This run uses the ASAP7 PDK with modified .lib files. The gates' delay, capacitance and power values were changed, so the results differ from those of the original ASAP7. The other PDK files (.lef, .gds, wire RC) are unchanged.

==> config.mk <==
export PLATFORM = asap7
export DESIGN_NAME = m00_axi_read_arbiter_be_512x64_flat
export DESIGN_NICKNAME = d
export VERILOG_FILES = /design/src/rtl/m00_axi_read_arbiter_be_512x64_pkg.sv /design/src/rtl/m00_axi_read_arbiter_be_512x64_if.sv /design/src/rtl/m00_axi_read_arbiter_be_512x64_round_robin_pick.sv /design/src/rtl/m00_axi_read_arbiter_be_512x64.sv /design/src/flat_wrapper.sv
export SDC_FILE = /design/constraint.sdc
export NUM_CORES = 1
export LEC_CHECK = 0
export BUFFER_PORTS_ARGS = -buffer_cell BUFx3_ASAP7_75t_R
export CORE_AREA = 1.5 1.5 47.2 47.4
export CORNER = TC
export CTS_BUF_LIST = BUFx4_ASAP7_75t_R
export DETAILED_ROUTE_END_ITERATION = 16
export DIE_AREA = 0 0 48.7 48.9
export GPL_TIMING_DRIVEN = 1
export HOLD_SLACK_MARGIN = 6.0
export PLACE_DENSITY_LB_ADDON = 0.25
export SLEW_MARGIN = 40
export SYNTH_ARGS = -nofsm -noshare
export SYNTH_HDL_FRONTEND = slang
export SYNTH_SLANG_ARGS = --single-unit
export TC_NLDM_LIB_FILES = /design/modified/asap7sc7p5t_AO_RVT_TT_nldm_211120.lib /design/modified/asap7sc7p5t_INVBUF_RVT_TT_nldm_220122.lib /design/modified/asap7sc7p5t_OA_RVT_TT_nldm_211120.lib /design/modified/asap7sc7p5t_SIMPLE_RVT_TT_nldm_211120.lib /design/modified/asap7sc7p5t_SEQ_RVT_TT_nldm_220123.lib
export TNS_END_PERCENT = 1
==> constraint.sdc <==
# times in ps, capacitances in fF
create_clock -name ap_clk -period 1020 [get_ports ap_clk]
set_clock_uncertainty 10 [all_clocks]
set_input_delay 153 -clock ap_clk [delete_from_list [all_inputs] [get_ports ap_clk]]
set_output_delay 153 -clock ap_clk [all_outputs]
set_load 2 [all_outputs]
==> src/rtl/m00_axi_read_arbiter_be_512x64_pkg.sv <==
// ==========================================================================
// m00_axi_read_arbiter_be_512x64_pkg: shared types/constants for the M00 read arbiter.  Rev 1.0
// ==========================================================================
`default_nettype none

package m00_axi_read_arbiter_be_512x64_pkg;

  typedef enum logic [0:0] {
    IDLE  = 1'b0,
    ISSUE = 1'b1
  } m00_axi_arbiter_state_t;

  localparam logic [2:0] M00_AXI4_BE_ARSIZE       = 3'd6;
  localparam logic [1:0] M00_AXI4_BE_ARBURST_INCR = 2'b01;
  localparam logic [3:0] M00_AXI4_BE_ARCACHE      = 4'b0011;

endpackage

`default_nettype wire

==> src/rtl/m00_axi_read_arbiter_be_512x64_if.sv <==
// ==========================================================================
// m00_axi_read_arbiter_be_512x64_if: requester-side and back-end AXI read interfaces.  Rev 1.0
// ==========================================================================
`default_nettype none

interface m00_axi_rd_req_if #(
  parameter int NUM_REQ = 4
);
  logic [NUM_REQ-1:0]       req_arvalid;
  logic [NUM_REQ-1:0][63:0] req_araddr;
  logic [NUM_REQ-1:0][7:0]  req_arlen;
  logic [NUM_REQ-1:0]       req_arready;
  logic [NUM_REQ-1:0]       req_rvalid;
  logic [511:0]             req_rdata;
  logic                     req_rlast;
  logic [1:0]               req_rresp;
  logic [NUM_REQ-1:0]       req_rready;

  modport master (
    output req_arvalid, req_araddr, req_arlen, req_rready,
    input  req_arready, req_rvalid, req_rdata, req_rlast, req_rresp
  );
  modport slave (
    input  req_arvalid, req_araddr, req_arlen, req_rready,
    output req_arready, req_rvalid, req_rdata, req_rlast, req_rresp
  );
endinterface

interface m00_axi_be_rd_if #(
  parameter int ID_W = 4
);
  logic            m_axi_arvalid;
  logic [63:0]     m_axi_araddr;
  logic [7:0]      m_axi_arlen;
  logic [ID_W-1:0] m_axi_arid;
  logic [2:0]      m_axi_arsize;
  logic [1:0]      m_axi_arburst;
  logic [3:0]      m_axi_arcache;
  logic            m_axi_arready;
  logic            m_axi_rvalid;
  logic [511:0]    m_axi_rdata;
  logic [ID_W-1:0] m_axi_rid;
  logic            m_axi_rlast;
  logic [1:0]      m_axi_rresp;
  logic            m_axi_rready;

  modport master (
    output m_axi_arvalid, m_axi_araddr, m_axi_arlen, m_axi_arid,
           m_axi_arsize, m_axi_arburst, m_axi_arcache, m_axi_rready,
    input  m_axi_arready, m_axi_rvalid, m_axi_rdata, m_axi_rid,
           m_axi_rlast, m_axi_rresp
  );
  modport slave (
    input  m_axi_arvalid, m_axi_araddr, m_axi_arlen, m_axi_arid,
           m_axi_arsize, m_axi_arburst, m_axi_arcache, m_axi_rready,
    output m_axi_arready, m_axi_rvalid, m_axi_rdata, m_axi_rid,
           m_axi_rlast, m_axi_rresp
  );
endinterface

`default_nettype wire

==> src/rtl/m00_axi_read_arbiter_be_512x64_round_robin_pick.sv <==
// ==========================================================================
// round_robin_pick: rotating-priority one-hot picker starting after i_last_grant.  Rev 1.0
// ==========================================================================
`default_nettype none

module round_robin_pick #(
  parameter int N     = 4,
  parameter int IDX_W = 2
) (
  input  wire logic [N-1:0]     i_req,
  input  wire logic [IDX_W-1:0] i_last_grant,
  output logic      [N-1:0]     o_grant,
  output logic                  o_valid
);

  logic [N-1:0] w_mask;
  logic [N-1:0] w_masked;
  logic [N-1:0] w_pool;

  always_comb begin
    w_mask = '0;
    for (int i = 0; i < N; i++) begin
      w_mask[i] = (i > int'(i_last_grant));
    end
  end

  // Requests above the last winner take priority; otherwise wrap to the bottom.
  assign w_masked = i_req & w_mask;
  assign w_pool   = (|w_masked) ? w_masked : i_req;
  assign o_grant  = w_pool & ((~w_pool) + N'(1));
  assign o_valid  = |i_req;

endmodule

`default_nettype wire

==> src/rtl/m00_axi_read_arbiter_be_512x64.sv <==
// ==========================================================================
// m00_axi_read_arbiter_be_512x64: round-robin AR arbiter with RID-steered R return.  Rev 1.0
// ==========================================================================
`default_nettype none

module m00_axi_read_arbiter_be_512x64
  import m00_axi_read_arbiter_be_512x64_pkg::*;
#(
  parameter int NUM_REQ         = 4,
  parameter int ID_W            = 4,
  parameter int MAX_OUTSTANDING = 8
) (
  input  wire logic         ap_clk,
  input  wire logic         aresetn,
  m00_axi_rd_req_if.slave   req,
  m00_axi_be_rd_if.master   m_axi,
  output logic              rid_error
);

  localparam int               IDX_W   = $clog2(NUM_REQ);
  localparam int               CNT_W   = $clog2(MAX_OUTSTANDING + 1);
  localparam logic [CNT_W-1:0] MAX_CNT = CNT_W'(MAX_OUTSTANDING);

  m00_axi_arbiter_state_t r_state;
  m00_axi_arbiter_state_t w_state_nxt;

  logic [IDX_W-1:0]   r_last_grant;
  logic [63:0]        r_araddr;
  logic [7:0]         r_arlen;
  logic [ID_W-1:0]    r_arid;
  logic [CNT_W-1:0]   r_cnt [NUM_REQ];
  logic               r_rid_error;

  logic [NUM_REQ-1:0] w_elig;
  logic [NUM_REQ-1:0] w_gnt_oh;
  logic [NUM_REQ-1:0] w_inc;
  logic [NUM_REQ-1:0] w_dec;
  logic [NUM_REQ-1:0] w_req_rvalid;
  logic [IDX_W-1:0]   w_gnt_idx;
  logic               w_gnt_vld;
  logic               w_grant;
  logic               w_ar_hs;
  logic               w_rid_ok;
  logic               w_rready;
  logic               w_r_hs;
  logic               w_cnt_err;

  always_comb begin
    for (int i = 0; i < NUM_REQ; i++) begin
      w_elig[i] = req.req_arvalid[i] & (r_cnt[i] < MAX_CNT);
    end
  end

  round_robin_pick #(
    .N     (NUM_REQ),
    .IDX_W (IDX_W)
  ) u_pick (
    .i_req        (w_elig),
    .i_last_grant (r_last_grant),
    .o_grant      (w_gnt_oh),
    .o_valid      (w_gnt_vld)
  );

  always_comb begin
    w_gnt_idx = '0;
    for (int i = 0; i < NUM_REQ; i++) begin
      if (w_gnt_oh[i]) w_gnt_idx = IDX_W'(i);
    end
  end

  always_ff @(posedge ap_clk or negedge aresetn) begin
    if (!aresetn) r_state <= IDLE;
    else          r_state <= w_state_nxt;
  end

  always_comb begin
    w_state_nxt = r_state;
    w_grant     = 1'b0;
    w_ar_hs     = 1'b0;
    case (r_state)
      IDLE: begin
        if (w_gnt_vld) begin
          w_grant     = 1'b1;
          w_state_nxt = ISSUE;
        end
      end
      ISSUE: begin
        if (m_axi.m_axi_arready) begin
          w_ar_hs     = 1'b1;
          w_state_nxt = IDLE;
        end
      end
      default: w_state_nxt = IDLE;
    endcase
  end

  always_ff @(posedge ap_clk or negedge aresetn) begin
    if (!aresetn) begin
      r_araddr     <= '0;
      r_arlen      <= '0;
      r_arid       <= '0;
      r_last_grant <= IDX_W'(NUM_REQ - 1);
    end else if (w_grant) begin
      r_araddr     <= req.req_araddr[w_gnt_idx];
      r_arlen      <= req.req_arlen[w_gnt_idx];
      r_arid       <= ID_W'(w_gnt_idx);
      r_last_grant <= w_gnt_idx;
    end
  end

  assign req.req_arready     = w_grant ? w_gnt_oh : '0;
  assign m_axi.m_axi_arvalid = (r_state == ISSUE);
  assign m_axi.m_axi_araddr  = r_araddr;
  assign m_axi.m_axi_arlen   = r_arlen;
  assign m_axi.m_axi_arid    = r_arid;
  assign m_axi.m_axi_arsize  = M00_AXI4_BE_ARSIZE;
  assign m_axi.m_axi_arburst = M00_AXI4_BE_ARBURST_INCR;
  assign m_axi.m_axi_arcache = M00_AXI4_BE_ARCACHE;

  // Out-of-range RIDs keep the default ready=1 so the stray beat is swallowed.
  always_comb begin
    w_rid_ok     = 1'b0;
    w_rready     = 1'b1;
    w_req_rvalid = '0;
    for (int i = 0; i < NUM_REQ; i++) begin
      if (m_axi.m_axi_rid == ID_W'(i)) begin
        w_rid_ok        = 1'b1;
        w_rready        = req.req_rready[i];
        w_req_rvalid[i] = m_axi.m_axi_rvalid;
      end
    end
  end

  assign w_r_hs             = m_axi.m_axi_rvalid & w_rready;
  assign m_axi.m_axi_rready = w_rready;
  assign req.req_rvalid     = w_req_rvalid;
  assign req.req_rdata      = m_axi.m_axi_rdata;
  assign req.req_rlast      = m_axi.m_axi_rlast;
  assign req.req_rresp      = m_axi.m_axi_rresp;

  always_comb begin
    w_cnt_err = 1'b0;
    for (int i = 0; i < NUM_REQ; i++) begin
      w_inc[i] = w_ar_hs & (r_arid == ID_W'(i));
      w_dec[i] = w_r_hs & m_axi.m_axi_rlast & w_req_rvalid[i];
      if (w_dec[i] && (r_cnt[i] == '0)) w_cnt_err = 1'b1;
    end
  end

  // Coincident issue and completion on one requester cancel out.
  always_ff @(posedge ap_clk or negedge aresetn) begin
    if (!aresetn) begin
      for (int i = 0; i < NUM_REQ; i++) r_cnt[i] <= '0;
    end else begin
      for (int i = 0; i < NUM_REQ; i++) begin
        if (w_inc[i] && !w_dec[i] && (r_cnt[i] != MAX_CNT))
          r_cnt[i] <= r_cnt[i] + CNT_W'(1);
        else if (w_dec[i] && !w_inc[i] && (r_cnt[i] != '0))
          r_cnt[i] <= r_cnt[i] - CNT_W'(1);
      end
    end
  end

  always_ff @(posedge ap_clk or negedge aresetn) begin
    if (!aresetn)
      r_rid_error <= 1'b0;
    else if ((m_axi.m_axi_rvalid && !w_rid_ok) || w_cnt_err)
      r_rid_error <= 1'b1;
  end

  assign rid_error = r_rid_error;

endmodule

`default_nettype wire

==> src/flat_wrapper.sv <==
// flat-port wrapper written by rule: the top's interface ports become plain ports
module m00_axi_read_arbiter_be_512x64_flat import m00_axi_read_arbiter_be_512x64_pkg::*;
#(
  parameter int NUM_REQ         = 4,
  parameter int ID_W            = 4,
  parameter int MAX_OUTSTANDING = 8
)
  (ap_clk, aresetn, rid_error, req_req_arvalid, req_req_araddr, req_req_arlen, req_req_rready, req_req_arready, req_req_rvalid, req_req_rdata, req_req_rlast, req_req_rresp, m_axi_m_axi_arvalid, m_axi_m_axi_araddr, m_axi_m_axi_arlen, m_axi_m_axi_arid, m_axi_m_axi_arsize, m_axi_m_axi_arburst, m_axi_m_axi_arcache, m_axi_m_axi_rready, m_axi_m_axi_arready, m_axi_m_axi_rvalid, m_axi_m_axi_rdata, m_axi_m_axi_rid, m_axi_m_axi_rlast, m_axi_m_axi_rresp);
  m00_axi_rd_req_if #(.NUM_REQ(NUM_REQ)) req_i ();
  m00_axi_be_rd_if #(.ID_W(ID_W)) m_axi_i ();
  input  wire logic ap_clk;
  input  wire logic aresetn;
  output logic rid_error;
  input wire logic [$bits(req_i.req_arvalid)-1:0] req_req_arvalid;
  input wire logic [$bits(req_i.req_araddr)-1:0] req_req_araddr;
  input wire logic [$bits(req_i.req_arlen)-1:0] req_req_arlen;
  input wire logic [$bits(req_i.req_rready)-1:0] req_req_rready;
  output wire logic [$bits(req_i.req_arready)-1:0] req_req_arready;
  output wire logic [$bits(req_i.req_rvalid)-1:0] req_req_rvalid;
  output wire logic [$bits(req_i.req_rdata)-1:0] req_req_rdata;
  output wire logic [$bits(req_i.req_rlast)-1:0] req_req_rlast;
  output wire logic [$bits(req_i.req_rresp)-1:0] req_req_rresp;
  output wire logic [$bits(m_axi_i.m_axi_arvalid)-1:0] m_axi_m_axi_arvalid;
  output wire logic [$bits(m_axi_i.m_axi_araddr)-1:0] m_axi_m_axi_araddr;
  output wire logic [$bits(m_axi_i.m_axi_arlen)-1:0] m_axi_m_axi_arlen;
  output wire logic [$bits(m_axi_i.m_axi_arid)-1:0] m_axi_m_axi_arid;
  output wire logic [$bits(m_axi_i.m_axi_arsize)-1:0] m_axi_m_axi_arsize;
  output wire logic [$bits(m_axi_i.m_axi_arburst)-1:0] m_axi_m_axi_arburst;
  output wire logic [$bits(m_axi_i.m_axi_arcache)-1:0] m_axi_m_axi_arcache;
  output wire logic [$bits(m_axi_i.m_axi_rready)-1:0] m_axi_m_axi_rready;
  input wire logic [$bits(m_axi_i.m_axi_arready)-1:0] m_axi_m_axi_arready;
  input wire logic [$bits(m_axi_i.m_axi_rvalid)-1:0] m_axi_m_axi_rvalid;
  input wire logic [$bits(m_axi_i.m_axi_rdata)-1:0] m_axi_m_axi_rdata;
  input wire logic [$bits(m_axi_i.m_axi_rid)-1:0] m_axi_m_axi_rid;
  input wire logic [$bits(m_axi_i.m_axi_rlast)-1:0] m_axi_m_axi_rlast;
  input wire logic [$bits(m_axi_i.m_axi_rresp)-1:0] m_axi_m_axi_rresp;
  assign req_i.req_arvalid = req_req_arvalid;
  assign req_i.req_araddr = req_req_araddr;
  assign req_i.req_arlen = req_req_arlen;
  assign req_i.req_rready = req_req_rready;
  assign req_req_arready = req_i.req_arready;
  assign req_req_rvalid = req_i.req_rvalid;
  assign req_req_rdata = req_i.req_rdata;
  assign req_req_rlast = req_i.req_rlast;
  assign req_req_rresp = req_i.req_rresp;
  assign m_axi_m_axi_arvalid = m_axi_i.m_axi_arvalid;
  assign m_axi_m_axi_araddr = m_axi_i.m_axi_araddr;
  assign m_axi_m_axi_arlen = m_axi_i.m_axi_arlen;
  assign m_axi_m_axi_arid = m_axi_i.m_axi_arid;
  assign m_axi_m_axi_arsize = m_axi_i.m_axi_arsize;
  assign m_axi_m_axi_arburst = m_axi_i.m_axi_arburst;
  assign m_axi_m_axi_arcache = m_axi_i.m_axi_arcache;
  assign m_axi_m_axi_rready = m_axi_i.m_axi_rready;
  assign m_axi_i.m_axi_arready = m_axi_m_axi_arready;
  assign m_axi_i.m_axi_rvalid = m_axi_m_axi_rvalid;
  assign m_axi_i.m_axi_rdata = m_axi_m_axi_rdata;
  assign m_axi_i.m_axi_rid = m_axi_m_axi_rid;
  assign m_axi_i.m_axi_rlast = m_axi_m_axi_rlast;
  assign m_axi_i.m_axi_rresp = m_axi_m_axi_rresp;
  m00_axi_read_arbiter_be_512x64 #(.NUM_REQ(NUM_REQ), .ID_W(ID_W), .MAX_OUTSTANDING(MAX_OUTSTANDING)) u_core (.ap_clk(ap_clk), .aresetn(aresetn), .req(req_i), .m_axi(m_axi_i), .rid_error(rid_error));
endmodule
==> asap7_excerpts/config.mk <==
# From asap7/config.mk (excerpt)
# A value set with ?= is a default, which the design's own settings replace.
export DONT_USE_CELLS          = *x1p*_ASAP7* *xp*_ASAP7*
export DONT_USE_CELLS          += SDF* ICG*
export MIN_ROUTING_LAYER       ?= M2
export MIN_CLK_ROUTING_LAYER   ?= M4
export MAX_ROUTING_LAYER       ?= M7
==> asap7_excerpts/tech.lef <==
# From asap7/lef/asap7_tech_1x_201209.lef (excerpt)
LAYER M2
  TYPE ROUTING ;
  DIRECTION HORIZONTAL ;
  WIDTH 0.018 ;
  PITCH 0.045 0.036 ;
END M2
LAYER M3
  TYPE ROUTING ;
  DIRECTION VERTICAL ;
  PITCH 0.036 ;
  WIDTH 0.018 ;
END M3
LAYER M4
  TYPE ROUTING ;
  DIRECTION HORIZONTAL ;
  PITCH 0.048 ;
  WIDTH 0.024 ;
END M4
LAYER M5
  TYPE ROUTING ;
  DIRECTION VERTICAL ;
  PITCH 0.048 ;
  WIDTH 0.024 ;
END M5
LAYER M6
  TYPE ROUTING ;
  DIRECTION HORIZONTAL ;
  PITCH 0.064 ;
  WIDTH 0.032 ;
END M6
LAYER M7
  TYPE ROUTING ;
  DIRECTION VERTICAL ;
  PITCH 0.064 ;
  WIDTH 0.032 ;
  TYPE ROUTING ;
  DIRECTION VERTICAL ;
END M7
# From asap7/lef/asap7sc7p5t_28_R_1x_220121a.lef (excerpt)
SITE asap7sc7p5t
  CLASS CORE ;
  SIZE 0.054 BY 0.270 ;
END asap7sc7p5t
==> asap7_excerpts/setRC.tcl <==
# From asap7/setRC.tcl (excerpt)
# Resistance in kohm and capacitance in fF, per um of wire. Final timing uses extracted values instead.
set_layer_rc -layer M2 -resistance 4.62311E-02 -capacitance 1.84542E-01
set_layer_rc -layer M3 -resistance 3.63251E-02 -capacitance 1.53955E-01
set_layer_rc -layer M4 -resistance 2.03083E-02 -capacitance 1.89434E-01
set_layer_rc -layer M5 -resistance 1.93005E-02 -capacitance 1.71593E-01
set_layer_rc -layer M6 -resistance 1.18619E-02 -capacitance 1.76146E-01
set_layer_rc -layer M7 -resistance 1.25311E-02 -capacitance 1.47030E-01
set_wire_rc -signal -resistance 3.23151E-02 -capacitance 1.73323E-01
set_wire_rc -clock -resistance 5.13971E-02 -capacitance 1.44549E-01
==> asap7_excerpts/modified/cells.lib <==
/* Modified .lib (not the original ASAP7 values) */
/* An excerpt, not the whole library; the values are the modified ones that the flow read. Cells:
   for some kinds of gate, the type with the most total area after synthesis (run 1). Some cells of
   the worst setup path after layout (run 1) are included. Some of that path's arcs have their delay
   table, with only the index points near the path's slews and loads. Of an arc's conditions, only
   those that set its delay on the path are kept. The other tables are samples, cut to their first
   index points. Units and nominal conditions, the same in each file, are given once. Everything
   else is left out. */
/* /design/modified/asap7sc7p5t_AO_RVT_TT_nldm_211120.lib (modified) */
library (asap7sc7p5t_AO_RVT_TT_nldm_211120) {
  delay_model : table_lookup;
  capacitive_load_unit (1,ff);
  leakage_power_unit : "1pW";
  time_unit : "1ps";
  voltage_unit : "1V";
  input_threshold_pct_fall : 50;
  input_threshold_pct_rise : 50;
  nom_voltage : 0.7;
  output_threshold_pct_fall : 50;
  output_threshold_pct_rise : 50;
  slew_lower_threshold_pct_fall : 10;
  slew_lower_threshold_pct_rise : 10;
  slew_upper_threshold_pct_fall : 90;
  slew_upper_threshold_pct_rise : 90;
  lu_table_template (delay_template_7x7_x1) {
    variable_1 : input_net_transition;
    variable_2 : total_output_net_capacitance;
  }
  cell (AO21x1_ASAP7_75t_R) {
    area : 0.08748;
    leakage_power () {
      value : 177.146;
    }
    pin (Y) {
      direction : output;
      function : "(A1 * A2) + (B)";
      max_capacitance : 46.08;
      timing () {
        related_pin : "A1";
        timing_sense : positive_unate;
        timing_type : combinational;
        cell_rise (delay_template_7x7_x1) {
          index_1 ("5, 10, 20");
          index_2 ("0.72, 1.44, 2.88");
          values ( \
            "22.5502, 26.9762, 35.0188", \
            "24.0486, 28.4725, 36.5076", \
            "26.8009, 31.2295, 39.281" \
          );
        }
      }
    }
    pin (A1) {
      direction : input;
      capacitance : 0.589387;
    }
    pin (A2) {
      direction : input;
      capacitance : 0.604221;
    }
    pin (B) {
      direction : input;
      capacitance : 0.604981;
    }
  }
}
/* /design/modified/asap7sc7p5t_INVBUF_RVT_TT_nldm_220122.lib (modified) */
library (asap7sc7p5t_INVBUF_RVT_TT_nldm_211120) {
  lu_table_template (delay_template_7x7_x1) {
    variable_1 : input_net_transition;
    variable_2 : total_output_net_capacitance;
  }
  power_lut_template (power_template_7x7_x1) {
    variable_1 : input_transition_time;
    variable_2 : total_output_net_capacitance;
  }
  cell (BUFx2_ASAP7_75t_R) {
    area : 0.0729;
    leakage_power () {
      value : 114.598;
    }
    pin (Y) {
      direction : output;
      function : "A";
      max_capacitance : 92.16;
      internal_power () {
        related_pin : "A";
        rise_power (power_template_7x7_x1) {
          index_1 ("5, 10");
          index_2 ("1.44, 2.88");
          values ( \
            "0.111228, 0.116547", \
            "0.108895, 0.113772" \
          );
        }
      }
    }
    pin (A) {
      direction : input;
      capacitance : 0.635792;
    }
  }
  cell (BUFx3_ASAP7_75t_R) {
    area : 0.08748;
    pin (Y) {
      direction : output;
      function : "A";
      max_capacitance : 92.16;
      timing () {
        related_pin : "A";
        timing_sense : positive_unate;
        timing_type : combinational;
        cell_rise (delay_template_7x7_x1) {
          index_1 ("20, 40");
          index_2 ("1.44, 2.88");
          values ( \
            "32.8429, 36.6607", \
            "41.2596, 45.1911" \
          );
        }
      }
    }
    pin (A) {
      direction : input;
      capacitance : 0.749212;
    }
  }
  cell (INVx1_ASAP7_75t_R) {
    area : 0.04374;
    leakage_power () {
      value : 41.4386;
    }
    pin (Y) {
      direction : output;
      function : "!A";
      max_capacitance : 46.08;
      timing () {
        related_pin : "A";
        timing_sense : negative_unate;
        timing_type : combinational;
        cell_rise (delay_template_7x7_x1) {
          index_1 ("5, 10, 20");
          index_2 ("0.72, 1.44");
          values ( \
            "8.63394, 12.3016", \
            "10.8742, 14.5199", \
            "14.4915, 19.0857" \
          );
        }
      }
    }
    pin (A) {
      direction : input;
      capacitance : 0.77491;
    }
  }
}
/* /design/modified/asap7sc7p5t_OA_RVT_TT_nldm_211120.lib (modified) */
library (asap7sc7p5t_OA_RVT_TT_nldm_211120) {
  lu_table_template (delay_template_7x7_x1) {
    variable_1 : input_net_transition;
    variable_2 : total_output_net_capacitance;
  }
  cell (OA21x2_ASAP7_75t_R) {
    area : 0.10206;
    leakage_power () {
      value : 163.596;
    }
    pin (Y) {
      direction : output;
      function : "(A1 * B) + (A2 * B)";
      max_capacitance : 92.16;
    }
    pin (A1) {
      direction : input;
      capacitance : 0.560231;
    }
    pin (A2) {
      direction : input;
      capacitance : 0.59074;
    }
    pin (B) {
      direction : input;
      capacitance : 0.578381;
    }
  }
  cell (OA22x2_ASAP7_75t_R) {
    area : 0.1458;
    pin (Y) {
      direction : output;
      function : "(A1 * B1) + (A1 * B2) + (A2 * B1) + (A2 * B2)";
      max_capacitance : 92.16;
      timing () {
        related_pin : "A1";
        timing_sense : positive_unate;
        timing_type : combinational;
        when : "(!A2 * B1 * !B2)";
        cell_rise (delay_template_7x7_x1) {
          index_1 ("40, 80, 160");
          index_2 ("1.44, 2.88, 5.76");
          values ( \
            "48.0847, 53.5708, 62.9554", \
            "60.0123, 65.5692, 75.0575", \
            "76.3775, 82.2267, 91.9094" \
          );
        }
      }
    }
    pin (A1) {
      direction : input;
      capacitance : 0.552707;
    }
    pin (A2) {
      direction : input;
      capacitance : 0.591722;
    }
    pin (B1) {
      direction : input;
      capacitance : 0.505154;
    }
    pin (B2) {
      direction : input;
      capacitance : 0.560206;
    }
  }
}
/* /design/modified/asap7sc7p5t_SIMPLE_RVT_TT_nldm_211120.lib (modified) */
library (asap7sc7p5t_SIMPLE_RVT_TT_nldm_211120) {
  lu_table_template (delay_template_7x7_x1) {
    variable_1 : input_net_transition;
    variable_2 : total_output_net_capacitance;
  }
  power_lut_template (power_template_7x7_x1) {
    variable_1 : input_transition_time;
    variable_2 : total_output_net_capacitance;
  }
  cell (AND2x2_ASAP7_75t_R) {
    area : 0.08748;
    pin (Y) {
      direction : output;
      function : "(A * B)";
      max_capacitance : 92.16;
      timing () {
        related_pin : "B";
        timing_sense : positive_unate;
        timing_type : combinational;
        cell_rise (delay_template_7x7_x1) {
          index_1 ("20, 40");
          index_2 ("2.88, 5.76, 11.52");
          values ( \
            "41.78, 51.2766, 69.0219", \
            "49.6064, 59.2122, 76.8942" \
          );
        }
      }
    }
    pin (A) {
      direction : input;
      capacitance : 0.463993;
    }
    pin (B) {
      direction : input;
      capacitance : 0.505269;
    }
  }
  cell (AND3x1_ASAP7_75t_R) {
    area : 0.08748;
    leakage_power () {
      value : 115.874;
    }
    pin (Y) {
      direction : output;
      function : "(A * B * C)";
      max_capacitance : 46.08;
      timing () {
        related_pin : "B";
        timing_sense : positive_unate;
        timing_type : combinational;
        cell_rise (delay_template_7x7_x1) {
          index_1 ("80, 160");
          index_2 ("0.72, 1.44");
          values ( \
            "54.5003, 60.3453", \
            "66.5507, 72.7063" \
          );
        }
      }
      internal_power () {
        related_pin : "C";
        rise_power (power_template_7x7_x1) {
          index_1 ("5, 10");
          index_2 ("0.72, 1.44");
          values ( \
            "0.0605744, 0.0632167", \
            "0.0585824, 0.0611037" \
          );
        }
      }
    }
    pin (A) {
      direction : input;
      capacitance : 0.566165;
    }
    pin (B) {
      direction : input;
      capacitance : 0.530894;
    }
    pin (C) {
      direction : input;
      capacitance : 0.530198;
    }
  }
  cell (AND3x2_ASAP7_75t_R) {
    area : 0.10206;
    pin (Y) {
      direction : output;
      function : "(A * B * C)";
      max_capacitance : 92.16;
      timing () {
        related_pin : "C";
        timing_sense : positive_unate;
        timing_type : combinational;
        cell_rise (delay_template_7x7_x1) {
          index_1 ("10, 20, 40");
          index_2 ("1.44, 2.88");
          values ( \
            "44.4992, 50.8875", \
            "47.1546, 53.53", \
            "51.9562, 58.4042" \
          );
        }
      }
    }
    pin (A) {
      direction : input;
      capacitance : 0.56684;
    }
    pin (B) {
      direction : input;
      capacitance : 0.528773;
    }
    pin (C) {
      direction : input;
      capacitance : 0.560749;
    }
  }
  cell (FAx1_ASAP7_75t_R) {
    area : 0.20412;
    leakage_power () {
      value : 227.042;
    }
    pin (CON) {
      direction : output;
      function : "(!A * !B) + (!A * !CI) + (!B * !CI)";
      max_capacitance : 46.08;
      timing () {
        related_pin : "A";
        timing_sense : negative_unate;
        timing_type : combinational;
        cell_rise (delay_template_7x7_x1) {
          index_1 ("5, 10");
          index_2 ("0.72, 1.44, 2.88");
          values ( \
            "30.3097, 39.2009, 56.8862", \
            "32.8344, 41.8105, 59.4741" \
          );
        }
      }
    }
    pin (SN) {
      direction : output;
      function : "(A * B * !CI) + (A * !B * CI) + (!A * B * CI) + (!A * !B * !CI)";
      max_capacitance : 46.08;
    }
    pin (A) {
      direction : input;
      capacitance : 1.69907;
    }
    pin (B) {
      direction : input;
      capacitance : 1.85694;
    }
    pin (CI) {
      direction : input;
      capacitance : 1.38985;
    }
  }
  cell (NAND2x1_ASAP7_75t_R) {
    area : 0.08748;
    leakage_power () {
      value : 89.4108;
    }
    pin (Y) {
      direction : output;
      function : "(!A) + (!B)";
      max_capacitance : 46.08;
    }
    pin (A) {
      direction : input;
      capacitance : 0.92087;
    }
    pin (B) {
      direction : input;
      capacitance : 0.921008;
    }
  }
  cell (NAND2x2_ASAP7_75t_R) {
    area : 0.1458;
    pin (Y) {
      direction : output;
      function : "(!A) + (!B)";
      max_capacitance : 92.16;
      timing () {
        related_pin : "A";
        timing_sense : negative_unate;
        timing_type : combinational;
        cell_rise (delay_template_7x7_x1) {
          index_1 ("80, 160");
          index_2 ("2.88, 5.76");
          values ( \
            "56.8773, 71.9079", \
            "78.6041, 99.0463" \
          );
        }
      }
    }
    pin (A) {
      direction : input;
      capacitance : 1.78751;
    }
    pin (B) {
      direction : input;
      capacitance : 1.89675;
    }
  }
  cell (NOR2x1_ASAP7_75t_R) {
    area : 0.08748;
    leakage_power () {
      value : 123.094;
    }
    pin (Y) {
      direction : output;
      function : "(!A * !B)";
      max_capacitance : 46.08;
      timing () {
        related_pin : "A";
        timing_sense : negative_unate;
        timing_type : combinational;
        cell_rise (delay_template_7x7_x1) {
          index_1 ("5, 10");
          index_2 ("0.72, 1.44, 2.88");
          values ( \
            "10.8255, 14.098, 20.545", \
            "12.5793, 15.8777, 22.3581" \
          );
        }
      }
    }
    pin (A) {
      direction : input;
      capacitance : 1.24169;
    }
    pin (B) {
      direction : input;
      capacitance : 1.2613;
    }
  }
  cell (OR4x1_ASAP7_75t_R) {
    area : 0.10206;
    leakage_power () {
      value : 135.017;
    }
    pin (Y) {
      direction : output;
      function : "(A) + (B) + (C) + (D)";
      max_capacitance : 46.08;
      timing () {
        related_pin : "A";
        timing_sense : positive_unate;
        timing_type : combinational;
        cell_rise (delay_template_7x7_x1) {
          index_1 ("5, 10, 20");
          index_2 ("0.72, 1.44, 2.88");
          values ( \
            "14.9811, 18.384, 24.8476", \
            "16.8625, 20.2493, 26.7188", \
            "20.098, 23.4868, 29.9648" \
          );
        }
      }
    }
    pin (A) {
      direction : input;
      capacitance : 0.572328;
    }
    pin (B) {
      direction : input;
      capacitance : 0.529781;
    }
    pin (C) {
      direction : input;
      capacitance : 0.525866;
    }
    pin (D) {
      direction : input;
      capacitance : 0.544543;
    }
  }
  cell (TIEHIx1_ASAP7_75t_R) {
    area : 0.04374;
    leakage_power () {
      value : 0.955748;
    }
    pin (H) {
      direction : output;
      function : "1";
    }
  }
  cell (XNOR2x2_ASAP7_75t_R) {
    area : 0.16038;
    leakage_power () {
      value : 269.652;
    }
    pin (Y) {
      direction : output;
      function : "(A * B) + (!A * !B)";
      max_capacitance : 92.16;
      timing () {
        related_pin : "A";
        timing_sense : positive_unate;
        timing_type : combinational;
        when : "B";
        cell_rise (delay_template_7x7_x1) {
          index_1 ("5, 10, 20");
          index_2 ("1.44, 2.88");
          values ( \
            "25.2488, 29.5099", \
            "26.5801, 30.8406", \
            "29.1722, 33.4186" \
          );
        }
      }
    }
    pin (A) {
      direction : input;
      capacitance : 1.06019;
    }
    pin (B) {
      direction : input;
      capacitance : 1.02498;
    }
  }
}
/* /design/modified/asap7sc7p5t_SEQ_RVT_TT_nldm_220123.lib (modified) */
library (asap7sc7p5t_SEQ_RVT_TT_nldm_220123) {
  lu_table_template (delay_template_7x7) {
    variable_1 : input_net_transition;
    variable_2 : total_output_net_capacitance;
  }
  power_lut_template (passive_power_template_7x1) {
    variable_1 : input_transition_time;
  }
  cell (DFFASRHQNx1_ASAP7_75t_R) {
    area : 0.37908;
    leakage_power () {
      value : 227.958;
    }
    pin (QN) {
      direction : output;
      function : "IQN";
      max_capacitance : 46.08;
      timing () {
        related_pin : "CLK";
        timing_sense : non_unate;
        timing_type : rising_edge;
        cell_fall (delay_template_7x7) {
          index_1 ("40, 80");
          index_2 ("5.76, 11.52");
          values ( \
            "123.403, 152.612", \
            "134.506, 163.72" \
          );
        }
      }
    }
    pin (CLK) {
      direction : input;
      capacitance : 0.430496;
      internal_power () {
        when : "(!D * !RESETN * !SETN * !QN)";
        rise_power (passive_power_template_7x1) {
          index_1 ("5, 10, 20");
          values ( \
            "0.291045, 0.287878, 0.282559" \
          );
        }
      }
    }
    pin (D) {
      direction : input;
      capacitance : 0.522361;
    }
    pin (RESETN) {
      direction : input;
      capacitance : 0.688005;
    }
    pin (SETN) {
      direction : input;
      capacitance : 1.00389;
    }
    ff (IQN,IQNN) {
      clear : "!SETN";
      clocked_on : "CLK";
      next_state : "!D";
      preset : "!RESETN";
    }
  }
}
# results with the modified .lib
### The excerpt's cells in the synthesized netlist (run 1)

Instances and area:

| cell | number | area of all instances (um^2) |
|---|---|---|
| BUFx2 | 588 | 42.865 |
| DFFASRHQNx1 | 94 | 35.634 |
| AND3x1 | 147 | 12.860 |
| AND2x2 | 126 | 11.022 |
| AO21x1 | 85 | 7.436 |
| OA21x2 | 43 | 4.389 |
| INVx1 | 96 | 4.199 |
| OR4x1 | 39 | 3.980 |
| NOR2x1 | 44 | 3.849 |
| NAND2x1 | 16 | 1.400 |
| BUFx3 | 6 | 0.525 |
| XNOR2x2 | 3 | 0.481 |
| FAx1 | 2 | 0.408 |
| NAND2x2 | 1 | 0.146 |
| OA22x2 | 1 | 0.146 |
| AND3x2 | 1 | 0.102 |
| TIEHIx1 | 1 | 0.044 |
| other types (22) | 129 | 16.344 |
| total | 1,422 | 145.829 |

### Worst setup path after layout (run 1), arc by arc

Extracted parasitics: loads include the wires, and delays are computed at the effective capacitance, not at the whole load.

| start of the path | value |
|---|---|
| path kind | register to output |
| launch clock arrival | 141.7 ps |

Arc by arc:

| cell | arc | transitions | input wire delay (ps) | slew at the input (ps) | fanout | load (fF) | cell delay (ps) |
|---|---|---|---|---|---|---|---|
| DFFASRHQNx1 | CLK -> QN | rise -> fall | 0.0 | 53.3 | 9 | 9.33 | 144.5 |
| NAND2x2 | A -> Y | fall -> rise | 0.7 | 112.8 | 6 | 4.24 | 73.8 |
| OA22x2 | A1 -> Y | rise -> rise | 0.4 | 79.0 | 3 | 2.82 | 64.9 |
| AND3x2 | C -> Y | rise -> rise | 0.4 | 28.6 | 2 | 2.02 | 51.7 |
| AND2x2 | B -> Y | rise -> rise | 0.0 | 26.9 | 10 | 11.22 | 67.8 |
| AND3x1 | B -> Y | rise -> rise | 1.4 | 87.9 | 1 | 1.05 | 58.3 |
| BUFx3 | A -> Y | rise -> rise | 0.1 | 25.6 | 1 | 2.25 | 37.3 |

| end of the path | value |
|---|---|
| arrival | 643.3 ps |
| required time | 857.0 ps |
| slack | 213.7 ps |

# results with the modified .lib
==> results.yml, run 1 <==
outcome:
  status: "finished clean"
yosys:
  synth-compound-area-share_pct: 15.51
  synth_cell_types: 39
  yosys_warnings: 1
  synthCells: 1422
  synth-xor-area-share_pct: 0.5499
  yosysSeqAreaShare_pct: 24.44
  synth_fa_ha_area_share_pct: 0.2799
  synth_comb_area_leader: "buffers and inverters"
  avgSynthCellArea_um2: 0.1026
  ys.flop_type: "DFFASRHQNx1"
  synth_seq_cells: 94
  async_reset_ff_share_pct: 100.0
  synth_simple_gate_area_share_pct: 25.73
  syn_area_um2: 145.8
timing:
  slew_headroom_pct: 49.17
  fmax_ghz: 1.240
  setup_violations: 0
  rsz0062_at_grt: "false"
  worstMarginPinSlew_ps: 162.7
  drv_slew: 0
  timing.final.crit_share_pct: 79.05
  fin_setup_tns_ps: 0
  period_needed_ps: 806.3
  hold_viol: 0
critical_path:
  crit_type: "flip-flop to output port"
  start_kind: "flip-flop"
  endpoint_kind: "output port"
  required_ps: 857
  crit_arrival_ps: 643
  reg2reg_from: "u_core.r_cnt[15]"
  ff2ff_setup_slack_ps: 248
  reg2reg_to: "u_core.m_axi.m_axi_araddr[52]"
  path_max_fanout: 10
  reg2regPathDepth: 9
die:
  die_w_um: 48.70
  initial_core_util_pct: 6.996
  fp.dieArea_mm2: 0.002381
  io_pins: 1430
  std_cell_rows: 169
  die_h_um: 48.90
  core_area_mm2: 0.002085
grt:
  gr-total-overflow: 0
  grt_pass1_vias: 10850
  track_usage_pct: 6.025
  grt_max_degree: 42
  grt_pass1_wl_um: 14660
power_and_ir_drop:
  p_per_area_mw_per_mm2: 4814
  peakVddDrop_mv: 1.069
  p_leak_nw: 125.8
route:
  routed_via_density: 6.857
  dr.pass1.iters: 4
  num_vias: 12250
  routed_wl_um: 12480
  avgRoutedWirePerCell_um: 6.984
  antenna_left: 0
  drc: 0
  first_iter_violations: 261
cells_and_area:
  fillers: 7819
  fin_util_pct: 7.652
  nets: 2180
  drive_gt1_share_pct: 47.58
  num_antenna_cells: 0
  syn_to_final_growth_pct: 9.388
  final_cells: 1787
  layout_common_cells: "399 x BUFx3, 147 x AND3x1, 126 x AND2x2"
  mostFrequentLayoutCell: "BUFx3"
cts:
  cts_buffers: 9
  clk_pin_slew_ps: 53
  clock_path_buffers: 2
  clkLatencyLatePin_ps: 142
  cts_tree: "done"
  cts.sinks: 94
  root_buffer: "BUFx4"
  cts_setup_buffers: 0
  ctsHtreeMaxLevel: 3
hold_path:
  hp-class: "input pin to flip-flop"
  hold_path_end: "u_core.m_axi.m_axi_arvalid"
  min_delay_path_depth: 3
  hp-start: "m_axi_m_axi_arready"
place:
  globalplace.congestion: 0.5433
  dp.cells: 1769
  numPortBuffers: 390
  hpwl_um: 11070
flow_run:
  drv_cap: 0
==> Yosys cell counts (all sizes together) (3+ instances only) <==
master     instances  share of area (%)
BUF              602                 31
AND3             148                8.9
AND2             126                7.6
AO21              99                6.1
INV               96                2.9
DFFASRHQN         94                 24
NOR2              44                2.6
OA21              43                3.0
AO221             40                4.0
OR4               39                2.7
NAND2             17                1.1
AND4               9               0.63
OR2                9               0.54
AND5               7               0.56
OR3                7               0.42
AO32               4               0.32
AOI21              4               0.32
OA211              4               0.32
NAND3              3               0.33
OAI21              3               0.24
OAI22              3               0.30
XNOR2              3               0.33
==> flip-flops by register name, summed over array words and instances (netlist names) <==
register / flops
u_core.m_axi.m_axi_arid: 2
u_core.r_cnt: 16
u_core.r_last_grant: 2
u_core.m_axi.m_axi_arvalid: 1
u_core.m_axi.m_axi_araddr: 64
u_core.m_axi.m_axi_arlen: 8
u_core.rid_error: 1
==> routing by layer <==
| layer | up-vias | wire [um] | track usage, % |
|---|---|---|---|
| M1 | 3930 | - | - |
| M7 | - | 145 | 0.5686 |
| M3 | 1016 | 2657 | 5.442 |
| M2 | 5880 | 2729 | 7.064 |
| M6 | 60 | 562 | 2.645 |
| M5 | 374 | 3231 | 9.339 |
| M4 | 993 | 3154 | 8.292 |
==> how the worst max path moves through the flow <==
stage	startpoint	endpoint	slack, ps	cells after the start
2_1_floorplan	m_axi_m_axi_rid[0]	u_core.r_cnt[3]	384	11
3_3_place_gp	req_req_arvalid[0]	u_core.m_axi.m_axi_araddr[50]	267	8
3_5_place_dp	req_req_arvalid[0]	u_core.m_axi.m_axi_araddr[50]	243	10
4_1_cts	u_core.r_cnt[15]	req_req_arready[3]	181	6
5_1_grt	u_core.r_cnt[15]	req_req_arready[3]	160	6
6_report	u_core.r_cnt[15]	req_req_arready[3]	214	6
==> where the power goes <==
group	switching, mW	total (mW)	leakage, nW	internal, mW
registers	0.0474	0.237	12.7	0.189
logic	0.272	0.471	112	0.199
clock network	0.0475	0.0602	1.32	0.0127
==> per-stage QoR <==
step | area, um^2 | hold WS [ps] | setup slack [ps] | total power [mW]
final | 159.5 | 35.63 | 213.7 | 0.7679
after global routing | 159.5 | 7.091 | 160.2 | 0.8174
after CTS | 159.4 | 6.269 | 181.1 | 0.7895
after detailed placement | 158.0 | 91.88 | 242.5 | 0.7261
after global placement | 154.3 | 92.81 | 266.8 | 0.7101
after floorplan | 150.3 | 82.02 | 383.6 | 0.6012
==> area by class of cell <==
type | instances | area (um^2) | area share [%]
timing repair buffer | 425 | 39.98 | 25.06
clock inverter | 7 | 0.4957 | 0.3108
sequential | 94 | 35.63 | 22.34
inverter | 96 | 4.199 | 2.632
multi-input combinational | 628 | 61.37 | 38.47
clock buffer | 9 | 0.9185 | 0.5758
tie | 105 | 4.593 | 2.879
tap | 423 | 12.33 | 7.732
==> critical path: stages, from the launching register on <==
cell and delay (ps):
DFFASRHQNx1 145, NAND2x2 74, OA22x2 65, AND3x2 52, AND2x2 68, AND3x1 58
BUFx3 37
==> logic make-up (layout without fill, tap and decap cells) <==
logic type      Yosys count  after routing
buf+inv                 698            537
simple gates            413            413
compound gates          208            208
flops                    94             94
xor+xnor                  5              5
fa+ha+maj                 2              2
other cells               2            105
==> repair_timing <==
| item | CTS | global route |
|---|---|---|
| gates resized for setup | 0 | 0 |
| hold endpoints to repair | 18 | 5 |
| hold buffers | 1 | 1 |
(Power assumes the default switching activity.)
==> run 2: changes to the inputs <==
--- a/config.mk
+++ b/config.mk
@@ -6,11 +6,11 @@
 export NUM_CORES = 1
 export LEC_CHECK = 0
 export BUFFER_PORTS_ARGS = -buffer_cell BUFx3_ASAP7_75t_R
-export CORE_AREA = 1.5 1.5 47.2 47.4
+export CORE_AREA = 1.5 1.5 47.7 47.9
 export CORNER = TC
 export CTS_BUF_LIST = BUFx4_ASAP7_75t_R
 export DETAILED_ROUTE_END_ITERATION = 16
-export DIE_AREA = 0 0 48.7 48.9
+export DIE_AREA = 0 0 49.2 49.4
 export GPL_TIMING_DRIVEN = 1
 export HOLD_SLACK_MARGIN = 6.0
 export PLACE_DENSITY_LB_ADDON = 0.25
==> constraint.sdc (replaced) <==
# times in ps, capacitances in fF
create_clock -name ap_clk -period 728 [get_ports ap_clk]
set_clock_uncertainty 10 [all_clocks]
set_input_delay 109.2 -clock ap_clk [delete_from_list [all_inputs] [get_ports ap_clk]]
set_output_delay 109.2 -clock ap_clk [all_outputs]
set_load 2 [all_outputs]
# results with the modified .lib
==> run 2 against run 1 <==
Effect of this change:
- power grew 43%
- flip-flop and latch count unchanged
- highest routed layer unchanged
- first-iteration DRC count shrank 5.4%
- hold slack worse by 1.4 ps
- setup slack lost 170 ps
- combinational power up 45%
- sequential power is 38% higher
- core utilization increased by 0.13 points
- non-clock buffer count rose by 87
- clock power rose by 38%
- die area rose by 2.1%
- sequential share of layout area down 0.87 points
==> results.yml, run 2 (same netlist as run 1, synthesis figures left out) <==
cts:
  cts.sinks: 94
  clk_pin_slew_ps: 52
  cts_buffers: 9
  clock_path_buffers: 2
  cts_tree: "done"
  ctsHtreeMaxLevel: 3
  clkLatencyLatePin_ps: 144
  root_buffer: "BUFx4"
place:
  place_ws_ps: 70.50
  dp.cells: 1773
  hpwl_um: 11660
  globalplace.congestion: 0.5517
  numPortBuffers: 390
route:
  routed_wl_um: 13220
  routed_via_density: 6.795
  first_iter_violations: 247
  dr_wl_m3_um: 2803
  wl_m2_um: 2805
  avgRoutedWirePerCell_um: 7.038
  wl_m4_um: 3520
  drc: 0
  dr.pass1.iters: 4
  dr.max_layer_used: "M7"
  num_vias: 12760
  antenna_left: 0
cells_and_area:
  mostFrequentLayoutCell: "BUFx3"
  num_antenna_cells: 0
  nets: 2267
  syn_to_final_growth_pct: 13.80
  largest_reg_flops: 64
  multiInputGateArea_um2: 61.48
  regArea_um2: 35.63
  drive_gt1_share_pct: 50.62
  layout_common_cells: "409 x BUFx3, 147 x AND3x1, 124 x AND2x2"
  final_cells: 1878
  fillers: 7925
die:
  die_w_um: 49.20
  std_cell_rows: 171
  fp.dieArea_mm2: 0.002430
  initial_core_util_pct: 6.841
  die_h_um: 49.40
  core_area_mm2: 0.002132
  io_pins: 1430
flow_run:
  drv_cap: 0
critical_path:
  path_max_fanout: 21
  endpoint_kind: "output port"
  required_ps: 609
  crit_type: "flip-flop to output port"
  crit_family: "flip-flops"
  worstPathCellList: "AND2x2, AO221x2, BUFx3, AND3x1, BUFx3"
  cp.buffers_inverters: 2
  start_kind: "flip-flop"
  cp_slowest_stage_delay_ps: 131
  cp_common_cell: "BUFx3"
  crit_arrival_ps: 563
  cpMaxStageDelayCell: "DFFASRHQNx1"
power_and_ir_drop:
  p_leak_nw: 131.2
  peakVddDrop_mv: 1.141
  p_per_area_mw_per_mm2: 6600
timing:
  rsz0062_at_grt: "false"
  drv_slew: 0
  slew_headroom_pct: 46.94
  timing.final.crit_share_pct: 93.65
  fmax_ghz: 1.467
  hold-worst-slack_ps: 34.19
  period_needed_ps: 681.8
  fin_ws_ps: 46.25
  setup_violations: 0
  worstMarginPinSlew_ps: 169.8
  hold_viol: 0
  fin_setup_tns_ps: 0
grt:
  grt_pass1_vias: 10990
  gr-total-overflow: 0
  grt_pass1_wl_um: 15350
  track_usage_pct: 6.247
  grt_max_degree: 50
hold_path:
  hp-class: "input pin to flip-flop"
outcome:
  status: "finished clean"
run 2: final timing paths:
path,cells past startpoint,slack (ps),end,startpoint
worst max-delay path,5,46,req_req_arready[1],u_core.r_last_grant[1]
worst min-delay path,4,34,u_core.m_axi.m_axi_araddr[7],req_req_araddr[135]
worst max register to register,9,74,u_core.m_axi.m_axi_araddr[47],u_core.r_last_grant[1]
worst min register to register,1,91,u_core.m_axi.m_axi_arid[0],u_core.m_axi.m_axi_arid[0]
max in group asynchronous,3,568,u_core.r_last_grant[1],aresetn
min in group asynchronous,3,34,u_core.m_axi.m_axi_arlen[7],aresetn
run 2: area by class of cell:
type                    instances  share of cell area [%]
clock buffers                   9                  0.5535
clock inverters                 6                  0.2460
inverters                      96                   2.530
multi-input cells             628                   37.05
flip-flops and latches         94                   21.47
well taps                     428                   7.521
tie cells                     105                   2.768
repair buffers                512                   27.86
run 2: per-layer routing:
layer | vias up | track usage, %
M1 | 4104 | -
M3 | 1057 | 5.586
M2 | 6312 | 7.158
M7 | - | 0.5984
M6 | 66 | 2.561
M4 | 888 | 9.209
M5 | 334 | 9.425
run 2: worst reg2reg max path: stages, from the launching register on:
cell	delay, ps
DFFASRHQNx1	131
AND2x2	68
AO221x2	61
AOI22x1	61
BUFx6f	67
BUFx6f	77
AND3x1	86
OR4x1	26
BUFx2	29
AO21x1	24
run 2: report_power, final:
group | switching, mW | total (mW) | internal, mW
sequential | 0.0633 | 0.328 | 0.265
combinational | 0.399 | 0.684 | 0.285
clock | 0.0661 | 0.0833 | 0.0172
run 2: per-stage QoR:
stage	power [mW]	cell area (um^2)	utilization (%)
4_1_cts	1.114	163.2	7.655
2_1_floorplan	0.8422	150.3	-
3_5_place_dp	1.012	156.9	7.361
6_report	1.095	166.0	7.785
5_1_grt	1.164	166.0	7.785
3_3_place_gp	1.008	155.9	7.314
run 2: what timing repair did:
item	in CTS	in global routing
hold buffers	62	20
hold endpoints to repair	70	15
setup buffers	3	2
pin swaps	0	2
setup endpoints to repair	3	2
